**src/rtl/lane_byte_arbiter.sv**
```systemverilog
// Purpose : round-robin arbiter sharing one byte-wide output stream among NUM_LANES serial byte receivers.
// Latency : byte and lane_data_read appear the cycle after the grant; at most one grant every 3 cycles.
// Backpres: no grant while out_valid=1 and out_ready=0; the held byte stays stable. Optional LANE_ARB_TIMESTAMP_EN adds out_timestamp.
module lane_byte_arbiter #(
    parameter int NUM_LANES = 8,
    parameter int LANE_W    = 3,
    parameter int ERR_CNT_W = 16
) (
    input  logic                   clk,
    input  logic                   n_rst,
    input  logic [NUM_LANES-1:0]   lane_enable,
    input  logic [NUM_LANES-1:0]   lane_data_ready,
    input  logic [NUM_LANES*8-1:0] lane_rx_data,
    input  logic [NUM_LANES-1:0]   lane_overrun,
    input  logic [NUM_LANES-1:0]   lane_framing_error,
    output logic [NUM_LANES-1:0]   lane_data_read,
    output logic                   out_valid,
    input  logic                   out_ready,
    output logic [7:0]             out_data,
    output logic [LANE_W-1:0]      out_lane,
    output logic [1:0]             out_error,
    output logic [ERR_CNT_W-1:0]   err_count,
    output logic                   busy
`ifdef LANE_ARB_TIMESTAMP_EN
    ,
    output logic [15:0]            out_timestamp
`endif
);

    // IDLE looks for a winner, ACK carries the data_read pulse, SETTLE lets the
    // receiver drop data_ready before the lanes are examined again.
    typedef enum logic [1:0] {
        IDLE   = 2'd0,
        ACK    = 2'd1,
        SETTLE = 2'd2
    } state_t;

    // Everything captured from the winning lane travels together.
    typedef struct packed {
        logic [7:0]        dat;
        logic [LANE_W-1:0] lane;
        logic [1:0]        err;
    } beat_t;

    state_t              state_q;
    state_t              state_d;
    logic [LANE_W-1:0]   rr_ptr;
    logic [NUM_LANES-1:0] eligible;
    logic                out_free;
    logic                win_vld;
    logic [LANE_W-1:0]   win_idx;
    logic [LANE_W-1:0]   cand;
    logic                grant;
    logic                accept;
    beat_t               win_beat;

    assign eligible = lane_data_ready & lane_enable;
    assign out_free = !out_valid || out_ready;
    assign accept   = out_valid && out_ready;
    assign busy     = (state_q != IDLE);

    // Search upward from rr_ptr; the LANE_W-bit add wraps because NUM_LANES is a power of two.
    always_comb begin
        win_vld = 1'b0;
        win_idx = '0;
        cand    = '0;
        for (int i = 0; i < NUM_LANES; i++) begin
            cand = rr_ptr + LANE_W'(i);
            if (!win_vld && eligible[cand]) begin
                win_vld = 1'b1;
                win_idx = cand;
            end
        end
    end

    // Grant only from IDLE, and only when the output register can take a new byte.
    assign grant = (state_q == IDLE) && win_vld && out_free;

    // Gather the winner's byte and flags; error bit1 = overrun, bit0 = framing.
    always_comb begin
        win_beat      = '0;
        win_beat.dat  = lane_rx_data[win_idx*8 +: 8];
        win_beat.lane = win_idx;
        win_beat.err  = {lane_overrun[win_idx], lane_framing_error[win_idx]};
    end

    // State register.
    always_ff @(posedge clk or negedge n_rst) begin
        if (!n_rst) begin
            state_q <= IDLE;
        end else begin
            state_q <= state_d;
        end
    end

    // Next-state logic: a grant always walks through ACK and SETTLE back to IDLE.
    always_comb begin
        state_d = state_q;
        case (state_q)
            IDLE:    if (grant) state_d = ACK;
            ACK:     state_d = SETTLE;
            SETTLE:  state_d = IDLE;
            default: state_d = IDLE;
        endcase
    end

    // Round-robin pointer moves just past the lane that won.
    always_ff @(posedge clk or negedge n_rst) begin
        if (!n_rst) begin
            rr_ptr <= '0;
        end else if (grant) begin
            rr_ptr <= win_idx + LANE_W'(1);
        end
    end

    // data_read is registered: set on the grant edge, so it is high only during ACK.
    always_ff @(posedge clk or negedge n_rst) begin
        if (!n_rst) begin
            lane_data_read <= '0;
        end else if (grant) begin
            lane_data_read <= NUM_LANES'(1) << win_idx;
        end else begin
            lane_data_read <= '0;
        end
    end

    // Output register: a capture wins over a same-edge handshake, otherwise the handshake empties it.
    always_ff @(posedge clk or negedge n_rst) begin
        if (!n_rst) begin
            out_valid <= 1'b0;
            out_data  <= '0;
            out_lane  <= '0;
            out_error <= '0;
        end else if (grant) begin
            out_valid <= 1'b1;
            out_data  <= win_beat.dat;
            out_lane  <= win_beat.lane;
            out_error <= win_beat.err;
        end else if (accept) begin
            out_valid <= 1'b0;
        end
    end

    // Count delivered errored bytes; stop at all-ones rather than wrapping.
    always_ff @(posedge clk or negedge n_rst) begin
        if (!n_rst) begin
            err_count <= '0;
        end else if (accept && (out_error != 2'b00) && (err_count != '1)) begin
            err_count <= err_count + ERR_CNT_W'(1);
        end
    end

`ifdef LANE_ARB_TIMESTAMP_EN
    logic [15:0] ts_cnt;

    // Free-running cycle counter, wraps naturally at 16 bits.
    always_ff @(posedge clk or negedge n_rst) begin
        if (!n_rst) begin
            ts_cnt <= '0;
        end else begin
            ts_cnt <= ts_cnt + 16'd1;
        end
    end

    // Timestamp is taken with the byte and held until the next capture.
    always_ff @(posedge clk or negedge n_rst) begin
        if (!n_rst) begin
            out_timestamp <= '0;
        end else if (grant) begin
            out_timestamp <= ts_cnt;
        end
    end
`endif

endmodule

```
**config.mk**
```make
export PLATFORM = ihp-sg13g2
export DESIGN_NAME = lane_byte_arbiter
export DESIGN_NICKNAME = d
export VERILOG_FILES = /design/src/rtl/lane_byte_arbiter.sv
export SDC_FILE = /design/constraint.sdc
export NUM_CORES = 1
export LEC_CHECK = 0
export BUFFER_PORTS_ARGS = -buffer_cell sg13g2_buf_4
export CAP_MARGIN = 40
export CORE_AREA = 22 22 138 129
export DETAILED_ROUTE_END_ITERATION = 8
export DIE_AREA = 0 0 160 151
export PLACE_DENSITY = 0.85
export SYNTH_ARGS = -nofsm -noshare
export SYNTH_HDL_FRONTEND = slang
export SYNTH_SLANG_ARGS = --single-unit
```
**constraint.sdc**
```tcl
create_clock -name clk -period 2.28 [get_ports clk]
set_input_delay 0.114 -clock clk [delete_from_list [all_inputs] [get_ports clk]]
set_output_delay 0.114 -clock clk [all_outputs]
set_load 0.03 [all_outputs]
```
## Yosys cells after proc, flatten, opt, wreduce, memory -nomap -nowiden

Index checks and enable logic that the tools add are counted.

- Add/subtract/negate cells: 9
- Multiply operators: 0
- Divide/modulo/power cells: 0
- Order comparisons: 9
- Equal/unequal tests: 3
- Shifts and indexed selects: 2
- Mux-type cells: 41
- Bitwise gates (word level): 1
- Reduce and logical (&&, ||, !) cells: 25

Operators with widths:

| cell | number |
|---|---|
| $shiftx 64x7->8 | 1 |
| $lt 3x4->1 const B | 9 |
| $bmux 1 s3 | 10 |
| $mux 3 | 8 |
| $mux 1 | 20 |
| $add 16x1->16 const B | 1 |
| $ne 16x16->1 const B | 1 |
| $add 3x3->3 const B | 4 |
| $logic_and 1x1->1 | 12 |
| $and 8x8->8 | 1 |
| $logic_not 1->1 | 8 |
| $mux 8 | 1 |
| $shl 1x3->8 const A | 1 |
| $add 3x1->3 const B | 2 |
| $add 3x2->3 const B | 2 |
| $reduce_bool 2->1 | 3 |
| $pmux 2 s2 | 1 |
| $eq 2x1->1 const B | 1 |
| $logic_not 2->1 | 1 |
| $mux 2 | 1 |
| $ne 2x2->1 const B | 1 |
| $logic_or 1x1->1 | 1 |

- Flip-flop bits (word level): 43
- Latch bits: 0
- Bits in writable memories: 0
- ROM bits: 0
- Input port bits: 99
- Output and inout port bits: 39
- Word-level logic and storage cells: 98
- Memories kept: 0

## Logic depth before layout (Yosys ltp)

- Word-level depth: 29
- Mapped depth: 15
- Depth with buffers taken out: 10

## Worst setup path after synthesis

Ideal clock, no wire load.

- Kind: flip-flop to flip-flop
- From: register rr_ptr[1]
- To: register out_data[0]
- Library setup time: 0.122 ns
- Arrival: 1.924 ns
- Data required time: 2.158 ns
- Path slack: 0.233 ns
- Cell stages (with the launch flop): 15
- Buffers on the path: 5
- Clock period less this slack: 2.047 ns
- Cell sequence: dfrbpq_1 -> buf_8 -> inv_4 -> buf_4 -> mux4_1 -> mux2_1 -> buf_2 -> nor4_2 -> a22oi_1 -> a22oi_1 -> buf_8 -> buf_8 -> mux2_1 -> mux4_1 -> mux2_1

- Word-level cells in the longest chain between the ends: 26
- Elaborated cells on any way between the ends: 56
- Those cells by class: add/sub (7); shift (1); mux (32); reduce/logical (16)

RTL lines:

| what | line | RTL |
|---|---|---|
| start: declaration | 47 | `logic [LANE_W-1:0] rr_ptr;` |
| start signal: assignment | 112 | `rr_ptr <= win_idx + LANE_W'(1);` |
| parallel branches: the longest is 26 deep, another holds $add 3x1->3 | n/a |  |
| end signal: assignment | 136 | `out_data <= win_beat.dat;` |
| end: declaration | 19 | `output logic [7:0] out_data,` |

Parallel ways; which one is timed is not known. The select of a mux whose other input is x is not followed.
A chain may end at the register's enable or synchronous reset.

## Worst setup path in the final report

- From: register rr_ptr[0]
- To: register out_data[1]

The elaborated chain is that of the path after synthesis.

==> flow_summary.json <==
{
  "taps": 0,
  "reg2reg_depth": 12,
  "max_slew_margin": 0.895,
  "finalHoldViolations": 0,
  "cts_buffer_depth": 2,
  "globalplace.congestion": 0.595,
  "end_kind": "flip-flop",
  "r2r-start": "rr_ptr[0]$_DFFE_PN0P_",
  "fmax_mhz": 458,
  "grt_pass1_vias": 3258,
  "p_seq_frac": 0.260,
  "slew_viol_final": 0,
  "criticalPathCategory": "reg -> reg",
  "dpl_worst_slack_ns": -0.0439,
  "period_share": 0.957,
  "r2r_slack_ns": 0.1,
  "route.detailed.drc": 0,
  "status": "completed",
  "clock_latency_ns": 0.23,
  "diodes": 0,
  "grt_max_degree": 9,
  "timing.rr.end": "out_data[1]$_DFFE_PN0P_",
  "clkSlewWorstSetupHoldPaths_ns": 0.05,
  "p_int_w": 0.00392,
  "p_sw_w": 0.00209,
  "ys_ff_latch": 43,
  "start_util": 0.500,
  "first_pass_iters": 4,
  "hold_path_class": "in -> async",
  "grt_overflow": 0,
  "cap_violations": 0,
  "die_h_um": 151,
  "postRouteAntennaNets": 0,
  "die-area_mm2": 0.0242,
  "wl_per_cell_um": 29.9,
  "swShare": 0.348,
  "antenna_found_initial": 0,
  "ir_drop_mv": 6.93,
  "wl_mm": 15.1,
  "std_cell_rows": 28,
  "setup_viol": 0,
  "io_pins": 138,
  "powerDensity_mw_per_mm2": 727,
  "fin_skew_ns": 0.00872,
  "via_per_inst": 6.18,
  "pwr-share-comb": 0.687,
  "htree_levels": 3,
  "p_clk_frac": 0.053,
  "cts_buffers": 9,
  "coreArea_mm2": 0.0122,
  "yosysWarningCount": 1,
  "synth_cell_types": 34,
  "tightest_slew_ns": 0.263,
  "dp_hpwl_mm": 12.9,
  "area_delta_synth_final_pct": 35.1,
  "finalInstanceArea_mm2": 0.00826,
  "grt_usage": 0.0828,
  "nets": 599,
  "synth_nets": 432,
  "drive_gt1_frac": 0.350,
  "die_x_um": 160,
  "critPathArrivalTime_ns": 2.29,
  "cts.sinks": 43,
  "avgSynthCellArea_um2": 18.4,
  "routed-via-count": 3109,
  "yosysSeqAreaShare": 0.344,
  "port_buffers": 137,
  "final_cells": 503,
  "drtIter0Drc": 183,
  "grt_pass1_wl_mm": 22.5,
  "syn-cell-area_mm2": 0.00612,
  "place_inst": 486,
  "period_needed_ns": 2.18,
  "cp_max_fo": 8,
  "netlist_instances": 333,
  "cts-root-buf": "buf_4",
  "crit_required_ns": 2.39,
  "drv_fanout": 0,
  "fin_ws_ns": 0.0988,
  "cts_tree": "built",
  "postPlaceCellArea_mm2": 0.00804,
  "holdWs_ns": 0.0945,
  "p_leak_nw": 320,
  "critPathLaunchType": "flip-flop"
}
cells by family after synthesis:
group,Yosys count,synth area share
buffers and inverters,35,0.0792
and+or+nand+nor,125,0.185
xor gates and xnor gates,18,0.0427
muxes,71,0.276
AOI/OAI and AO/OA,41,0.0723
DFF,43,0.344
cells in the mapped netlist:
master / instances / area share
a21o_1: 4 / 0.0083
buf_8: 6 / 0.023
inv_2: 2 / 0.0024
nand2b_2: 1 / 0.0024
dfrbpq_1: 43 / 0.34
nand2_1: 29 / 0.034
and3_1: 3 / 0.0062
xor2_1: 2 / 0.0047
buf_4: 3 / 0.0071
nand4_1: 4 / 0.0071
nand2_2: 3 / 0.0053
and4_1: 4 / 0.0095
buf_2: 4 / 0.0059
nor3_1: 2 / 0.0030
a221oi_1: 8 / 0.019
nor4_2: 2 / 0.0071
and2_1: 14 / 0.021
mux2_1: 51 / 0.15
buf_16: 3 / 0.022
nand2b_1: 9 / 0.013
nor2b_1: 6 / 0.0089
nor2_1: 25 / 0.030
nor4_1: 4 / 0.0071
o21ai_1: 14 / 0.021
nand3b_1: 4 / 0.0083
inv_1: 10 / 0.0089
or2_1: 4 / 0.0059
a22oi_1: 7 / 0.012
xnor2_1: 16 / 0.038
buf_1: 5 / 0.0059
inv_4: 2 / 0.0036
nand3_1: 11 / 0.016
a21oi_1: 8 / 0.012
mux4_1: 20 / 0.12
power groups by stage:
stage	registers, W	clock network, W	logic (W)
6_report	0.00156	0.000317	0.00413
5_1_grt	0.00158	0.000346	0.00437
4_1_cts	0.00156	0.000320	0.00403
3_5_place_dp	0.00157	0	0.00402
3_3_place_gp	0.00157	0	0.00392
2_1_floorplan	0.00172	0	0.00326
worst max path at each step:
| stage | from | to | slack [ns] | cells after the start |
|---|---|---|---|---|
| floorplan | rr_ptr[1]$_DFFE_PN0P_ | out_data[0]$_DFFE_PN0P_ | 0.23 | 14 |
| global placement | rr_ptr[1]$_DFFE_PN0P_ | out_data[4]$_DFFE_PN0P_ | 0.02 | 11 |
| detailed placement | rr_ptr[0]$_DFFE_PN0P_ | out_data[4]$_DFFE_PN0P_ | -0.04 | 12 |
| CTS | rr_ptr[0]$_DFFE_PN0P_ | out_data[2]$_DFFE_PN0P_ | 0.005 | 12 |
| global route | rr_ptr[0]$_DFFE_PN0P_ | out_data[2]$_DFFE_PN0P_ | -0.03 | 12 |
| finish | rr_ptr[0]$_DFFE_PN0P_ | out_data[1]$_DFFE_PN0P_ | 0.1 | 12 |
timing repair:
action / 4_1_cts / 5_1_grt
gates resized for setup: 1 / 11
pin swaps: 2 / 3
gates cloned: 0 / 0
endpoints found under the setup margin: 3 / 10
setup buffers: 1 / 2
hold buffers: 0 / 0
worst max-delay path: stages (launching register included):
cell      delay [ns]
dfrbpq_2        0.22
buf_2           0.10
buf_1           0.13
mux4_1          0.19
mux2_2          0.19
nor4_2          0.18
a22oi_1         0.15
a22oi_1         0.15
buf_8           0.12
buf_4           0.12
mux2_1          0.18
mux4_1          0.21
mux2_1          0.12
cell type report:
type                    instances  area, um^2
clock buffers                   9         131
repair buffers                177        2360
inverters                      14        90.7
flip-flops and latches         43        2110
fillers                       577        3980
clock inverters                 5        27.2
multi-input cells             255        3540
cell usage in the layout, fill, tap and decap left out, types with 3 or more instances in the layout:
cell	Yosys	layout
o21ai_1	14	14
inv_1	10	15
nor4_1	4	3
nand2_2	3	3
mux2_1	51	50
buf_2	4	9
nand2b_1	9	9
xnor2_1	16	16
mux4_1	20	20
nand3_1	11	11
dfrbpq_1	43	41
a21oi_1	8	8
nand2_1	29	29
nand3b_1	4	4
buf_1	5	24
nor2b_1	6	6
nor4_2	2	3
and3_1	3	3
a221oi_1	8	8
or2_1	4	4
and2_1	14	14
buf_4	3	151
nor2_1	25	25
a22oi_1	7	7
a21o_1	4	4
and4_1	4	4
nand4_1	4	4
flip-flops by register name, indices dropped and copies added (netlist names):
name	cells
err_count	16
lane_data_read	8
out_data	8
out_error	2
out_lane	3
out_valid	1
rr_ptr	3
state_q	2
through the flow:
stage	utilization	total power (W)	setup TNS [ns]
after detailed placement	0.656	0.00559	-0.0801
after global routing	0.675	0.00630	-0.0400
after CTS	0.670	0.00592	0
after floorplan	-	0.00497	0
final	0.675	0.00601	0
after global placement	0.656	0.00549	0
metal layers:
layer | global-route usage | vias to the layer above | wire length [um]
Metal4 | 0.00472 | 4 | 663
Metal3 | 0.115 | 116 | 5750
Metal2 | 0.228 | 1396 | 8630
Metal1 | - | 1593 | -
Metal5 | 0 | - | 11
No activity file was read; power rests on OpenSTA's default activity.
